<file path="config.mk">
export PLATFORM = ihp-sg13g2
export DESIGN_NAME = spdif_subframe_assembler
export DESIGN_NICKNAME = d
export VERILOG_FILES = /design/src/rtl/spdif_subframe_assembler.sv
export SDC_FILE = /design/constraint.sdc
export NUM_CORES = 1
export LEC_CHECK = 0
export ABC_AREA = 1
export BUFFER_PORTS_ARGS = -buffer_cell sg13g2_buf_4
export CAP_MARGIN = 20
export CELL_PAD_IN_SITES_DETAIL_PLACEMENT = 0
export CELL_PAD_IN_SITES_GLOBAL_PLACEMENT = 1
export CORE_MARGIN = 25
export CORE_UTILIZATION = 45
export DETAILED_ROUTE_END_ITERATION = 10
export GPL_TIMING_DRIVEN = 0
export PLACE_DENSITY_LB_ADDON = 0.12
export SLEW_MARGIN = 40
export SYNTH_ARGS = -nofsm -noshare
export SYNTH_HDL_FRONTEND = slang
export SYNTH_SLANG_ARGS = --single-unit
</file>
<file path="constraint.sdc">
create_clock -name clk -period 2.6 [get_ports clk]
set_clock_uncertainty 0.2 [all_clocks]
set_input_delay 0.65 -clock clk [delete_from_list [all_inputs] [get_ports clk]]
set_output_delay 0.65 -clock clk [all_outputs]
set_load 0.02 [all_outputs]
</file>
<file path="src/rtl/spdif_subframe_assembler.sv">
// S/PDIF subframe assembler: collects 28-bit subframes, checks parity, pairs left/right into stereo samples.
// Optional channel-status capture is built when SPDIF_ASM_CHSTAT_EN is defined.
module spdif_subframe_assembler #(
    parameter int SAMPLE_W         = 24,
    parameter int FRAMES_PER_BLOCK = 192
) (
    input  logic                clk,
    input  logic                rst,
    input  logic                pre_valid,
    input  logic [1:0]          pre_type,
    input  logic                bit_valid,
    input  logic                bit_data,
    output logic                sample_valid,
    output logic [SAMPLE_W-1:0] sample_l,
    output logic [SAMPLE_W-1:0] sample_r,
    output logic [1:0]          vflags,
    output logic                parity_err,
    output logic                block_start,
    output logic [7:0]          frame_idx,
    output logic                sync_err,
    output logic [31:0]         cs_word,
    output logic                cs_valid
);

    typedef enum logic [1:0] {S_HUNT = 2'd0, S_COLLECT = 2'd1, S_DONE = 2'd2} state_t;

    localparam logic [7:0] LAST_IDX = 8'(FRAMES_PER_BLOCK - 1);

    function automatic logic parity_step(input logic acc, input logic b);
        return acc ^ b;
    endfunction

    state_t              state_q, state_d;
    logic [1:0]          type_q, type_d;
    logic [27:0]         shift_q, shift_d;
    logic                par_q, par_d;
    logic [4:0]          cnt_q, cnt_d;
    logic                pend_q, pend_d;
    logic [SAMPLE_W-1:0] pl_sample_q, pl_sample_d;
    logic                pl_v_q, pl_v_d, pl_perr_q, pl_perr_d, pl_b_q, pl_b_d, pl_c_q, pl_c_d;
    logic                emit_q, emit_d;
    logic [SAMPLE_W-1:0] wr_sample_q, wr_sample_d;
    logic                wr_v_q, wr_v_d, wr_perr_q, wr_perr_d;
    logic                b_seen_q, b_seen_d;
    logic                sample_valid_q, sample_valid_d;
    logic [SAMPLE_W-1:0] sample_l_q, sample_l_d, sample_r_q, sample_r_d;
    logic [1:0]          vflags_q, vflags_d;
    logic                parity_err_q, parity_err_d, block_start_q, block_start_d;
    logic [7:0]          frame_idx_q, frame_idx_d;
    logic                sync_err_q, sync_err_d;
    logic [7:0]          new_idx_s;
    logic                pre_ok_s;

    // Subframe FSM, left-pending store, and the registered output stage one cycle after DONE
    always_comb begin
        state_d        = state_q;
        type_d         = type_q;
        shift_d        = shift_q;
        par_d          = par_q;
        cnt_d          = cnt_q;
        pend_d         = pend_q;
        pl_sample_d    = pl_sample_q;
        pl_v_d         = pl_v_q;
        pl_perr_d      = pl_perr_q;
        pl_b_d         = pl_b_q;
        pl_c_d         = pl_c_q;
        emit_d         = 1'b0;
        wr_sample_d    = wr_sample_q;
        wr_v_d         = wr_v_q;
        wr_perr_d      = wr_perr_q;
        b_seen_d       = b_seen_q;
        sample_valid_d = 1'b0;
        sample_l_d     = sample_l_q;
        sample_r_d     = sample_r_q;
        vflags_d       = vflags_q;
        parity_err_d   = parity_err_q;
        block_start_d  = block_start_q;
        frame_idx_d    = frame_idx_q;
        sync_err_d     = 1'b0;
        pre_ok_s       = pre_valid && (pre_type != 2'b00);
        new_idx_s      = (pl_b_q || (frame_idx_q == LAST_IDX)) ? 8'd0 : frame_idx_q + 8'd1;

        case (state_q)
            S_HUNT: begin
                if (pre_ok_s) begin
                    type_d  = pre_type;
                    shift_d = 28'd0;
                    par_d   = 1'b0;
                    cnt_d   = 5'd0;
                    state_d = S_COLLECT;
                end else begin
                    state_d = S_HUNT;
                end
            end
            S_COLLECT: begin
                if (pre_ok_s) begin
                    // A preamble inside a subframe means the previous one was short
                    type_d     = pre_type;
                    shift_d    = 28'd0;
                    par_d      = 1'b0;
                    cnt_d      = 5'd0;
                    sync_err_d = 1'b1;
                    state_d    = S_COLLECT;
                end else if (bit_valid) begin
                    shift_d = {bit_data, shift_q[27:1]};
                    par_d   = parity_step(par_q, bit_data);
                    cnt_d   = cnt_q + 5'd1;
                    state_d = (cnt_q == 5'd27) ? S_DONE : S_COLLECT;
                end else begin
                    state_d = S_COLLECT;
                end
            end
            S_DONE: begin
                state_d = S_HUNT;
                if (type_q == 2'b11) begin
                    if (pend_q) begin
                        emit_d      = 1'b1;
                        wr_sample_d = shift_q[SAMPLE_W-1:0];
                        wr_v_d      = shift_q[SAMPLE_W];
                        wr_perr_d   = par_q;
                        pend_d      = 1'b0;
                    end else begin
                        sync_err_d = 1'b1;
                    end
                end else begin
                    sync_err_d  = pend_q;
                    pend_d      = 1'b1;
                    pl_sample_d = shift_q[SAMPLE_W-1:0];
                    pl_v_d      = shift_q[SAMPLE_W];
                    pl_c_d      = shift_q[SAMPLE_W+2];
                    pl_perr_d   = par_q;
                    pl_b_d      = (type_q == 2'b01);
                end
            end
            default: begin
                state_d = S_HUNT;
            end
        endcase

        if (emit_q) begin
            sample_valid_d = 1'b1;
            sample_l_d     = pl_sample_q;
            sample_r_d     = wr_sample_q;
            vflags_d       = {wr_v_q, pl_v_q};
            parity_err_d   = pl_perr_q | wr_perr_q;
            block_start_d  = pl_b_q;
            frame_idx_d    = new_idx_s;
            if (pl_b_q) begin
                // A B must follow the last frame of a block, except the very first one
                b_seen_d   = 1'b1;
                sync_err_d = sync_err_d | (b_seen_q && (frame_idx_q != LAST_IDX));
            end else begin
                b_seen_d = b_seen_q;
            end
        end else begin
            sample_valid_d = 1'b0;
        end
    end

    // State and datapath registers
    always_ff @(posedge clk or negedge rst) begin
        if (!rst) begin
            state_q        <= S_HUNT;
            type_q         <= 2'b00;
            shift_q        <= 28'd0;
            par_q          <= 1'b0;
            cnt_q          <= 5'd0;
            pend_q         <= 1'b0;
            pl_sample_q    <= '0;
            pl_v_q         <= 1'b0;
            pl_perr_q      <= 1'b0;
            pl_b_q         <= 1'b0;
            pl_c_q         <= 1'b0;
            emit_q         <= 1'b0;
            wr_sample_q    <= '0;
            wr_v_q         <= 1'b0;
            wr_perr_q      <= 1'b0;
            b_seen_q       <= 1'b0;
            sample_valid_q <= 1'b0;
            sample_l_q     <= '0;
            sample_r_q     <= '0;
            vflags_q       <= 2'b00;
            parity_err_q   <= 1'b0;
            block_start_q  <= 1'b0;
            frame_idx_q    <= 8'd0;
            sync_err_q     <= 1'b0;
        end else begin
            state_q        <= state_d;
            type_q         <= type_d;
            shift_q        <= shift_d;
            par_q          <= par_d;
            cnt_q          <= cnt_d;
            pend_q         <= pend_d;
            pl_sample_q    <= pl_sample_d;
            pl_v_q         <= pl_v_d;
            pl_perr_q      <= pl_perr_d;
            pl_b_q         <= pl_b_d;
            pl_c_q         <= pl_c_d;
            emit_q         <= emit_d;
            wr_sample_q    <= wr_sample_d;
            wr_v_q         <= wr_v_d;
            wr_perr_q      <= wr_perr_d;
            b_seen_q       <= b_seen_d;
            sample_valid_q <= sample_valid_d;
            sample_l_q     <= sample_l_d;
            sample_r_q     <= sample_r_d;
            vflags_q       <= vflags_d;
            parity_err_q   <= parity_err_d;
            block_start_q  <= block_start_d;
            frame_idx_q    <= frame_idx_d;
            sync_err_q     <= sync_err_d;
        end
    end

`ifdef SPDIF_ASM_CHSTAT_EN
    logic [31:0] shadow_q, shadow_d, shadow_base_s, cs_word_q, cs_word_d;
    logic        cs_valid_q, cs_valid_d;
    logic        unused_s;

    assign unused_s = ^{shift_q[SAMPLE_W+1], shift_q[27]};

    // Channel-status shadow: left C bit of frames 0..31, published when frame 31 is emitted
    always_comb begin
        shadow_d      = shadow_q;
        cs_word_d     = cs_word_q;
        cs_valid_d    = 1'b0;
        shadow_base_s = pl_b_q ? 32'd0 : shadow_q;
        if (emit_q) begin
            if (new_idx_s < 8'd32) begin
                shadow_base_s[new_idx_s[4:0]] = pl_c_q;
            end else begin
                shadow_base_s = shadow_base_s;
            end
            shadow_d = shadow_base_s;
            if (new_idx_s == 8'd31) begin
                cs_word_d  = shadow_base_s;
                cs_valid_d = 1'b1;
            end else begin
                cs_valid_d = 1'b0;
            end
        end else begin
            shadow_d = shadow_q;
        end
    end

    // Channel-status registers
    always_ff @(posedge clk or negedge rst) begin
        if (!rst) begin
            shadow_q   <= 32'd0;
            cs_word_q  <= 32'd0;
            cs_valid_q <= 1'b0;
        end else begin
            shadow_q   <= shadow_d;
            cs_word_q  <= cs_word_d;
            cs_valid_q <= cs_valid_d;
        end
    end

    assign cs_word  = cs_word_q;
    assign cs_valid = cs_valid_q;
`else
    logic unused_s;

    assign unused_s = ^{shift_q[SAMPLE_W+1], shift_q[27], pl_c_q};
    assign cs_word  = 32'd0;
    assign cs_valid = 1'b0;
`endif

    assign sample_valid = sample_valid_q;
    assign sample_l     = sample_l_q;
    assign sample_r     = sample_r_q;
    assign vflags       = vflags_q;
    assign parity_err   = parity_err_q;
    assign block_start  = block_start_q;
    assign frame_idx    = frame_idx_q;
    assign sync_err     = sync_err_q;

endmodule

</file>
; ---- Word-level counts from Yosys, hierarchy flattened
; Cells that the tools add are included.
[word_totals]
regBits = 156
in_bits = 7
output_inout_bits = 95
elab_cells = 79
[classes]
n_addsub = 2
n_eq_ne = 9
mux = 29
n_bitwise = 4
reduce_logical = 12
[ops]
columns = operator, n
row1 = $mux 28, 3
row2 = $pmux 28 s2, 1
row3 = $mux 5, 3
row4 = $mux 1, 14
row5 = $pmux 5 s2, 1
row6 = $add 8x1->8 const B, 1
row7 = $eq 8x8->1 const B, 1
row8 = $mux 8, 1
row9 = $ne 8x8->1 const B, 1
row10 = $mux 2, 3
row11 = $reduce_and 2->1, 3
row12 = $reduce_and 3->1, 2
row13 = $add 5x1->5 const B, 1
row14 = $eq 5x5->1 const B, 1
row15 = $eq 2x1->1 const B, 2
row16 = $eq 2x2->1 const B, 2
row17 = $pmux 1 s2, 2
row18 = $pmux 2 s2, 1
row19 = $reduce_bool 2->1, 2
row20 = $ne 3x3->1 const B, 1
row21 = $logic_and 1x1->1, 2
row22 = $logic_not 2->1, 1
row23 = $ne 2x2->1 const B, 1
row24 = $or 1x1->1, 2
row25 = other kinds (4), 4

; ---- Depth between registers and ports, before layout
; Gate-level depths: netlist of run 1.
[depth]
ltp_word = 7
depth_mapped = 8

; ---- Worst setup path after synthesis of run 1
; Ideal clock, no wire load.
[synth_timing]
kind = input port to flip-flop
start = input port pre_type[0]
end = register shift_q[13]
setup_time_ns = 0.126
t_arrival_ns = 1.100
setup_slack_ns = 1.174
stages = 7
n_path_buf = 2
path_cell_list = nor2_2 > nor2b_2 > nand2b_2 > nand2_2 > buf_8 > buf_8 > o21ai_1
[synth_via]
elab_chain_cells = 4
elab_cells_between_ends = 7
classes_between = eq/ne (2) / mux (2) / reduce/logical (3)
[synth_lines]
columns = element, line_no
row1 = start: declaration, 10  ; input logic [1:0] pre_type,
row2 = $reduce_bool 2->1 (*), 80  ; pre_ok_s = pre_valid && (pre_type != 2'b00);
row3 = $logic_and 1x1->1 (*), 80
row4 = $ne 3x3->1 (no source line) (tied with other cells), -
row5 = $reduce_and 3->1 (no source line) / $pmux 28 s2 (equally long branches), -
row6 = end signal: assignment, 190  ; shift_q <= shift_d;
row7 = end: declaration, 35  ; logic [27:0] shift_q, shift_d;
; Every way passes the cells marked *; elsewhere a longest branch is shown, timed or not.
; A chain may end at the register's enable or synchronous reset.

; ---- Worst setup path in the final report of run 1
[layout_timing]
start = input port pre_type[0]
end = register shift_q[2]
; The elaborated chain is that of the path after synthesis.

==> metrics.cfg, run 1 <==
[clock_network]
cts_tree = built
post_cts_resized = 0
cts_sinks = 156
cts_made_buffers = 49
cts_max_path_buffers = 3
root_buffer = buf_8
cts_hold_buf = 0
clk_pin_slew_worst_paths_ps = 30
cts_setup_buffers = 0
clock_latency_ps = 370
cts_htree_levels = 5

[cells_and_area]
area_delta_synth_final_pct = 27.00
nNetsFinal = 780
antennaDiodeCount = 0
drive_gt1_share_pct = 20.00

[timing]
slew_headroom_pct = 88.21
layout_min_cycle_time_ps = 1630
max_freq_mhz = 613.3
slew_violations = 0
post-route-period-util_pct = 62.71
fin_setup_tns_ps = 0
rsz0062_at_grt = no
tightest_slew_ps = 295.6
drv_fanout = 1
setup_viol = 0
hold_viol = 0

[critical_path]
crit_chain = buf_4 > nor2_2 > nor2b_2 > nor2_2 > buf_8 > buf_1 > buf_8 > buf_1 > nand2_1 > o21ai_1
startpoint = pre_type[0]
critical_path.top_delay_family = buffers and inverters
reg2reg_slack_ps = 1050
r2r-start = state_q[0]
crit_fanout = 8
worst-path-buf-inv = 5
ff2ff_path_depth = 10
cp_data_arrival_time_ps = 1670
path_depth = 10
critPathLaunchType = primary input
slowest_delay_ps = 210
critPathSlowestCell = buf_1
crit_path_end = shift_q[2]
criticalPathCategory = primary input to flip-flop
required_ps = 2640
endpoint_kind = flip-flop
r2r_end = shift_q[2]

[floorplan]
dieWidth_microns = 210.7
fp.coreArea_sq_um = 25380
die_area_sq_um = 44380
io_pins = 102
nWellTaps = 0
initial_core_util_pct = 45.78
rows = 42
die-height_microns = 210.7

[grt]
grtUsageTotal_pct = 6.800
grt_pass1_wl_mm = 34.37
grt-ovfl-total = 0
grt_pass1_vias = 4923
antenna_found_initial = 0
grt_start_max_net_pins = 17

[placed_design]
place.gp.congestion = 0.5372
hpwlAfterDp_mm = 16.92
place.port_buffers = 68

[drt]
drt_iter0_markers = 146
post_drt_via_cell_ratio = 5.645
drt-wirelength-per-cell_microns = 28.49
first_pass_iters = 4
wl_mm = 22.08
vias = 4375
postRouteAntennaNets = 0
drc = 0

[pwr]
power.switching_uw = 921.2
pwr-share-comb_pct = 2.6
swShare_pct = 15.13
power_frac_clock_pct = 43.2
peakVddDrop_mv = 4.044
p_int_uw = 5167
p_seq_share_pct = 54.2
total_power_uw = 6089
p_per_area_nw_per_um2 = 412.7
p_leak_uw = 0.7831

[outcome]
failed_checks = fanout limit
status = complete, but fails checks

[logic_synthesis]
ys_seq_elements = 156
synth.distinct_cells = 26
synth_top_cells_by_area = dfrbpq_1 (66%), mux2_1 (7.8%), o21ai_1 (7.0%), nand2_1 (6.2%), inv_1 (2.3%)
synth_top_area_cell = dfrbpq_1
synth_top_area_share_pct = 65.78
netlist_area_sq_um = 11620
seq_area_frac_synth_pct = 65.78
syn_area_per_cell_sq_um = 20.45
ys_warn_count = 1
synth_cells = 568

[flow_run]
cap_violations = 0

[worst_hold_path]
min_path_type = flip-flop to flip-flop

-- layer usage --
layer   up-vias  GRT usage [%]  wire length (microns)
Metal2     2013          16.68                  12000
Metal1     2333              -                      -
Metal5        -              0                      0
Metal4        0        0.07856                    188
Metal3       29          11.04                   9884
-- power by group through the flow --
| stage | Sequential [uW] | Clock, uW | Combinational, uW |
|---|---|---|---|
| 2_1_floorplan | 3330 | 0 | 86.3 |
| 3_3_place_gp | 3330 | 0 | 135 |
| 4_1_cts | 3300 | 2650 | 154 |
| 3_5_place_dp | 3330 | 0 | 153 |
| 6_report | 3300 | 2630 | 159 |
| 5_1_grt | 3300 | 2760 | 177 |
-- cell families after synthesis --
group,synth area share (%)
DFF,65.78
and+or+nand+nor,9.277
buffers and inverters,7.981
AOI/OAI and AO/OA,8.339
muxes,7.809
xor gates and xnor gates,0.7497
other,0.06247
-- cell usage in the layout, fill, tap and decap left out --
cell	Yosys	final
nor2b_2	1	1
inv_2	2	2
o21ai_1	90	90
nand4_1	1	1
xor2_1	2	2
nor3_1	3	3
nand2_1	100	100
buf_16	0	16
inv_1	50	54
dfrbpq_1	156	156
nor2_1	12	12
a21oi_1	13	13
a22oi_1	2	2
nor2_2	3	3
nand3b_1	1	1
a21o_1	1	1
buf_8	8	41
nand3_1	8	8
buf_2	9	9
buf_4	9	77
buf_1	33	87
mux2_1	50	50
tielo	1	33
nand2b_1	3	3
nand2b_2	1	1
xnor2_1	4	4
nand2_2	5	5
-- worst reg2reg max path, stage by stage, from the launching register on --
cell and delay [ps]:
dfrbpq_1 180, inv_2 30, nor2_2 90, nand2_2 90, nor2_2 80, buf_8 80
buf_1 210, buf_8 140, buf_1 160, nand2_1 110, o21ai_1 50
-- worst min-delay path by stage --
stage,startpoint,endpoint,slack [ps],cells past startpoint
after floorplan,emit_q,sample_valid,0.8,0
after global placement,emit_q,sample_valid,9,0
after detailed placement,emit_q,sample_valid,20,0
after CTS,emit_q,sample_valid,20,0
after global routing,emit_q,sample_valid,40,0
final,emit_q,sample_valid,30,0
-- cell usage after synthesis --
master,number
nand3_1,8
inv_2,2
xor2_1,2
nand2_2,5
tielo,1
mux2_1,50
nor3_1,3
nand2b_1,3
dfrbpq_1,156
nor2b_2,1
a21oi_1,13
nand3b_1,1
buf_8,8
a21o_1,1
buf_4,9
o21ai_1,90
inv_1,50
buf_1,33
nor2_2,3
nand2b_2,1
nand4_1,1
buf_2,9
nand2_1,100
a22oi_1,2
xnor2_1,4
nor2_1,12
-- final cells by class --
cell class	count	area, sq um
clock inverter	4	21.77
tie	33	239.5
clock buffer	49	1504
timing repair buffer	122	1379
sequential	156	7642
inverter	52	286.7
buffer	59	640.5
multi-input combinational	300	3041
fill	1270	10620
-- state kept, by name, summed over array words and instances (netlist names), 2 cells and up --
signal,count
state_q,2
wr_sample_q,24
shift_q,28
sample_r,24
frame_idx,8
type_q,2
cnt_q,5
sample_l,24
pl_sample_q,24
vflags,2
-- through the flow --
| stage | setup slack, ps | cell area, sq um | utilization (%) | hold WS (ps) | cells |
|---|---|---|---|---|---|
| finish | 969.6 | 14750 | 58.14 | 32.44 | 775 |
| global route | 843.8 | 14750 | 58.14 | 36.17 | 775 |
| CTS | 945.6 | 14750 | 58.14 | 16.95 | 775 |
| detailed placement | 558.0 | 13230 | 52.13 | 24.30 | 722 |
| global placement | 474.0 | 12840 | 50.59 | 8.845 | 668 |
| floorplan | 1174 | 11850 | - | 0.8479 | 600 |
Note: power is estimated with default switching activity, not from simulation.
==> run 2: changes to the inputs <==
Settings changed: CORE_UTILIZATION 45 to 42.
Clock period 2.6 ns to 1.45 ns, I/O delays scaled along.
==> metrics.cfg, run 2 (synthesis results as in run 1) <==
[drt]
post_drt_via_cell_ratio = 5.638  ; -0.13%
postRouteAntennaNets = 0  ; unchanged
vias = 4375  ; unchanged
wl_mm = 22.03  ; -0.23%
drc = 0  ; unchanged
first_pass_iters = 4  ; unchanged
drt-wirelength-per-cell_microns = 28.38  ; -0.36%
drt_iter0_markers = 132  ; -9.6%

[critical_path]
critPathSlowestCell = dfrbpq_1
crit_chain = inv_2 > nor2_2 > nand2_2 > nor2_2 > buf_8 > buf_4 > buf_8 > buf_2 > nand2_1 > o21ai_1
slowest_delay_ps = 180  ; -30 ps
criticalPathCategory = flip-flop to flip-flop
cp_data_arrival_time_ps = 1370  ; -300 ps
required_ps = 1480  ; -1160 ps
crit_fanout = 8  ; unchanged
critical_path.top_delay_family = buffers and inverters
critPathLaunchType = flip-flop
r2r-start = state_q[0]
endpoint_kind = flip-flop
reg2reg_slack_ps = 110  ; -940 ps
worst-path-buf-inv = 5  ; unchanged
r2r_end = shift_q[4]
ff2ff_path_depth = 10  ; unchanged

[cells_and_area]
filler_cell_count = 1434  ; +13%
area_delta_synth_final_pct = 27.53
final_util_pct = 55.05  ; -3.1 points
mostFrequentLayoutCells = dfrbpq_1 (156), nand2_1 (99), o21ai_1 (90), buf_4 (78), buf_1 (75)
drive_gt1_share_pct = 21.39  ; +1.4 points
top_register = shift_q
multi_input_area_sq_um = 3045  ; +0.12%
regArea_sq_um = 7642  ; unchanged
nNetsFinal = 781  ; +0.13%
largest_register_ffs = 28  ; unchanged
antennaDiodeCount = 0  ; unchanged
final_common_cell = dfrbpq_1

[outcome]
failed_checks = fanout limit
status = complete, but fails checks

[timing]
drv_fanout = 1  ; unchanged
finalWorstSetupSlack_ps = 109.3  ; -860.2 ps
slew_headroom_pct = 88.40  ; +0.19 points
fin_setup_tns_ps = 0  ; unchanged
rsz0062_at_grt = no
layout_min_cycle_time_ps = 1341
setup_viol = 0  ; unchanged
post-route-period-util_pct = 92.46
slew_violations = 0  ; unchanged
tightest_slew_ps = 290.8  ; -4.763 ps
hold_viol = 0  ; unchanged
max_freq_mhz = 745.9

[placed_design]
hpwlAfterDp_mm = 16.92  ; about the same
place.port_buffers = 68  ; unchanged
preCtsSetupSlack_ps = -305.2  ; -863.2 ps
place.gp.congestion = 0.5174  ; -3.7%

[floorplan]
rows = 43  ; +2.4%
fp.coreArea_sq_um = 26920  ; +6.1%
dieWidth_microns = 216.3  ; +2.7%
nWellTaps = 0  ; unchanged
die-height_microns = 216.3  ; +2.7%
initial_core_util_pct = 43.16  ; -2.6 points
die_area_sq_um = 46790  ; +5.4%
io_pins = 102  ; unchanged

[grt]
grt-ovfl-total = 0  ; unchanged
grtUsagemetal4_pct = 0  ; -0.079 points
grtUsageTotal_pct = 6.379  ; -0.42 points
grt-busiest-layer = Metal2
antenna_found_initial = 0  ; unchanged
use_metal2_pct = 15.50  ; -1.2 points
gr-usage-metal3_pct = 10.52  ; -0.52 points
grt_pass1_vias = 4918  ; -0.10%
grt_start_max_net_pins = 17  ; unchanged
grt_pass1_wl_mm = 34.26  ; -0.31%

[clock_network]
cts_max_path_buffers = 3  ; unchanged
cts_setup_buffers = 0  ; unchanged
cts_tree = built
root_buffer = buf_8
cts_htree_levels = 5  ; unchanged
cts_sinks = 156  ; unchanged
cts_made_buffers = 49  ; unchanged
clk_pin_slew_worst_paths_ps = 30  ; about the same
clock_latency_ps = 370  ; about the same

[pwr]
total_power_uw = 10920  ; +79%
p_per_area_nw_per_um2 = 736.9  ; +79%
p_leak_uw = 0.8666  ; +11%
peakVddDrop_mv = 8.298  ; +110%

[worst_hold_path]
hold_end = sample_valid
min_path_type = flip-flop to flip-flop
holdPathStages = 0  ; unchanged
min_from = emit_q

[flow_run]
cap_violations = 0  ; unchanged

-- run 2: cell count changes in the layout (fill, tap and decap cells not counted) --
cell,previous run,this run
buf_1,87,75
buf_2,9,18
dlygate4sd3_1,0,3
buf_4,77,78
nand2_1,100,99
nand2_2,5,6
-- run 2: timing repair --
item                                   4_1_cts  5_1_grt
resized for setup                            8        4
hold buffers                                 3        0
endpoints found under the hold margin        3        0
setup endpoints to repair                   49       44
-- run 2: through the flow --
step	instance area, sq um	hold WS, ps	cells
floorplan	11850	0.8479	600
global placement	12840	11.42	668
detailed placement	13210	17.78	720
CTS	14800	9.013	776
global route	14820	29.93	776
finish	14820	23.53	776
-- run 2: worst max path at each step --
stage | start | end | cells past startpoint
detailed placement | pre_type[0] | shift_q[2] | 10
CTS | emit_q | sample_l[21] | 5
floorplan | pre_type[0] | shift_q[13] | 7
finish | state_q[0] | shift_q[4] | 10
global route | state_q[0] | shift_q[10] | 10
global placement | rst | sample_l[9] | 1
-- run 2: metal layers --
metal / vias to the layer above / wire length, microns
Metal3: 23 / 9875
Metal1: 2336 / -
Metal5: - / 0
Metal2: 2016 / 12060
Metal4: 0 / 93
-- run 2: where the power goes --
group / internal, uW / switching, uW
Clock: 3270 / 1430
Sequential: 5900 / 26.6
Combinational: 98.6 / 194
-- run 2: final cells by class --
class	instances	share of cell area (%)
Buffer	59	4.323
Multi-Input combinational cell	300	20.55
Sequential cell	156	51.58
Tie cell	33	1.616
Inverter	52	1.935
Timing Repair Buffer	123	9.699
Clock inverter	4	0.1470
Clock buffer	49	10.15
==> run 3: changes to the inputs <==
Settings changed: CORE_MARGIN 25 to 24.
==> metrics.cfg, run 3 (synthesis results as in run 1) <==
[drt]
drt_iter0_markers = 126  ; -4.5%
first_pass_iters = 4  ; unchanged
wl_mm = 21.91  ; -0.53%
drc = 0  ; unchanged
vias = 4416  ; +0.94%
postRouteAntennaNets = 0  ; unchanged
post_drt_via_cell_ratio = 5.683  ; +0.81%
dr_wl_metal3_mm = 9.916  ; +0.42%
drt-wirelength-per-cell_microns = 28.20  ; -0.66%
wl_metal2_mm = 11.73  ; -2.7%
wl_metal4_microns = 258  ; +180%

[clock_network]
cts_made_buffers = 49  ; unchanged
cts_tree = built
root_buffer = buf_8
cts_sinks = 156  ; unchanged
clk_pin_slew_worst_paths_ps = 30  ; about the same
clock_latency_ps = 370  ; about the same
cts_max_path_buffers = 3  ; unchanged
cts_htree_levels = 5  ; unchanged

[timing]
finalWorstSetupSlack_ps = 105.7  ; -3.628 ps
post-route-period-util_pct = 92.71  ; +0.25 points
slew_violations = 0  ; unchanged
layout_min_cycle_time_ps = 1344  ; +3.628 ps
worst_hold_slack_ps = 25.50  ; +1.969 ps
max_freq_mhz = 743.9  ; -0.27%
hold_viol = 0  ; unchanged
setup_viol = 0  ; unchanged
drv_fanout = 1  ; unchanged
tightest_slew_ps = 284.4  ; -6.376 ps
rsz0062_at_grt = no
slew_headroom_pct = 88.66  ; +0.25 points

[flow_run]
cap_violations = 0  ; unchanged

[cells_and_area]
antennaDiodeCount = 0  ; unchanged
mostFrequentLayoutCells = dfrbpq_1 (156), nand2_1 (99), o21ai_1 (90), buf_4 (78), buf_1 (76)
largest_register_ffs = 28  ; unchanged
filler_cell_count = 1435  ; +0.070%
final_common_cell = dfrbpq_1
top_register = shift_q
fin_cells = 777  ; +0.13%
nNetsFinal = 782  ; +0.13%
area_delta_synth_final_pct = 27.60  ; about the same
drive_gt1_share_pct = 21.36  ; -0.028 points

[floorplan]
dieWidth_microns = 214.3  ; -0.92%
rows = 43  ; unchanged
die_area_sq_um = 45930  ; -1.8%
io_pins = 102  ; unchanged
initial_core_util_pct = 43.04  ; -0.12 points
fp.coreArea_sq_um = 26990  ; +0.29%
die-height_microns = 214.3  ; -0.92%
nWellTaps = 0  ; unchanged

[critical_path]
endpoint_kind = flip-flop
crit_fanout = 8  ; unchanged
required_ps = 1480  ; about the same
criticalPathCategory = flip-flop to flip-flop
critPathLaunchType = flip-flop
cp_data_arrival_time_ps = 1370  ; about the same

[pwr]
total_power_uw = 10900  ; -0.21%
peakVddDrop_mv = 10.10  ; +22%
p_leak_uw = 0.8715  ; +0.56%
p_per_area_nw_per_um2 = 735.0  ; -0.26%

[worst_hold_path]
min_path_type = flip-flop to flip-flop

[placed_design]
dp.cells = 721  ; +0.14%
place.port_buffers = 68  ; unchanged
hpwlAfterDp_mm = 16.81  ; -0.64%
place.gp.congestion = 0.5095  ; -1.5%
preCtsSetupSlack_ps = -301.3  ; +3.888 ps

[grt]
antenna_found_initial = 0  ; unchanged
grt_start_max_net_pins = 17  ; unchanged
grt_pass1_vias = 4898  ; -0.41%
grtUsageTotal_pct = 6.526  ; +0.15 points
grt-ovfl-total = 0  ; unchanged
grt_pass1_wl_mm = 33.93  ; -0.99%

[outcome]
status = complete, but fails checks
failed_checks = fanout limit

run 3: cell types whose count changed in the layout (fill, tap and decap cells not counted), sizes merged:
| cell | previous run | this run |
|---|---|---|
| buf | 228 | 229 |
run 3: critical path: stages, from the launching register on:
cell and delay (ps):
dfrbpq_1 170, inv_2 30, nor2_2 90, nand2_2 90, nor2_2 70, buf_8 90, buf_4 120, buf_8 90
buf_2 120, nand2_1 70, o21ai_1 50
run 3: worst paths after layout:
path / start / end / slack (ps) / depth (start not counted)
hold reg to reg: emit_q / sample_valid / 30 / 0
max in group asynchronous: rst / shift_q[25] / 180 / 5
min in group asynchronous: rst / wr_sample_q[6] / 270 / 3
setup reg to reg: state_q[0] / shift_q[9] / 110 / 10
hold / removal: emit_q / sample_valid / 30 / 0
setup / recovery: state_q[0] / shift_q[9] / 110 / 10
run 3: routing by layer:
metal   vias up  part of all wire [%]  GRT usage (%)
Metal5        -                     0              0
Metal4        0                   1.2              0
Metal3       43                    45          10.84
Metal2     2037                    54          15.78
Metal1     2336                     -              -
run 3: layout make-up:
| class | count | area, sq um | share of cell area [%] |
|---|---|---|---|
| buffer | 59 | 640.5 | 4.321 |
| sequential | 156 | 7642 | 51.55 |
| multi-input combinational | 300 | 3045 | 20.54 |
| tie | 33 | 239.5 | 1.616 |
| clock buffer | 49 | 1504 | 10.15 |
| timing repair buffer | 124 | 1444 | 9.743 |
| inverter | 52 | 286.7 | 1.934 |
| clock inverter | 4 | 21.77 | 0.1469 |
run 3: what timing repair did:
item,CTS,global route
setup buffers,0,0
hold buffers,3,0
setup endpoints to repair,49,47
cloned,0,0
gates resized for setup,7,5
endpoints found under the hold margin,3,0
run 3: where the power goes:
part | switching [uW] | internal [uW]
Combinational | 193 | 99.0
Sequential | 24.3 | 5900
Clock | 1410 | 3270
run 3: stage by stage:
stage / setup TNS (ps) / util (%) / cell area, sq um
after floorplan: 0 / - / 11850
after global placement: -52340 / 47.55 / 12840
after detailed placement: -14660 / 48.98 / 13220
after CTS: 0 / 54.86 / 14810
after global routing: 0 / 54.91 / 14820
final: 0 / 54.91 / 14820
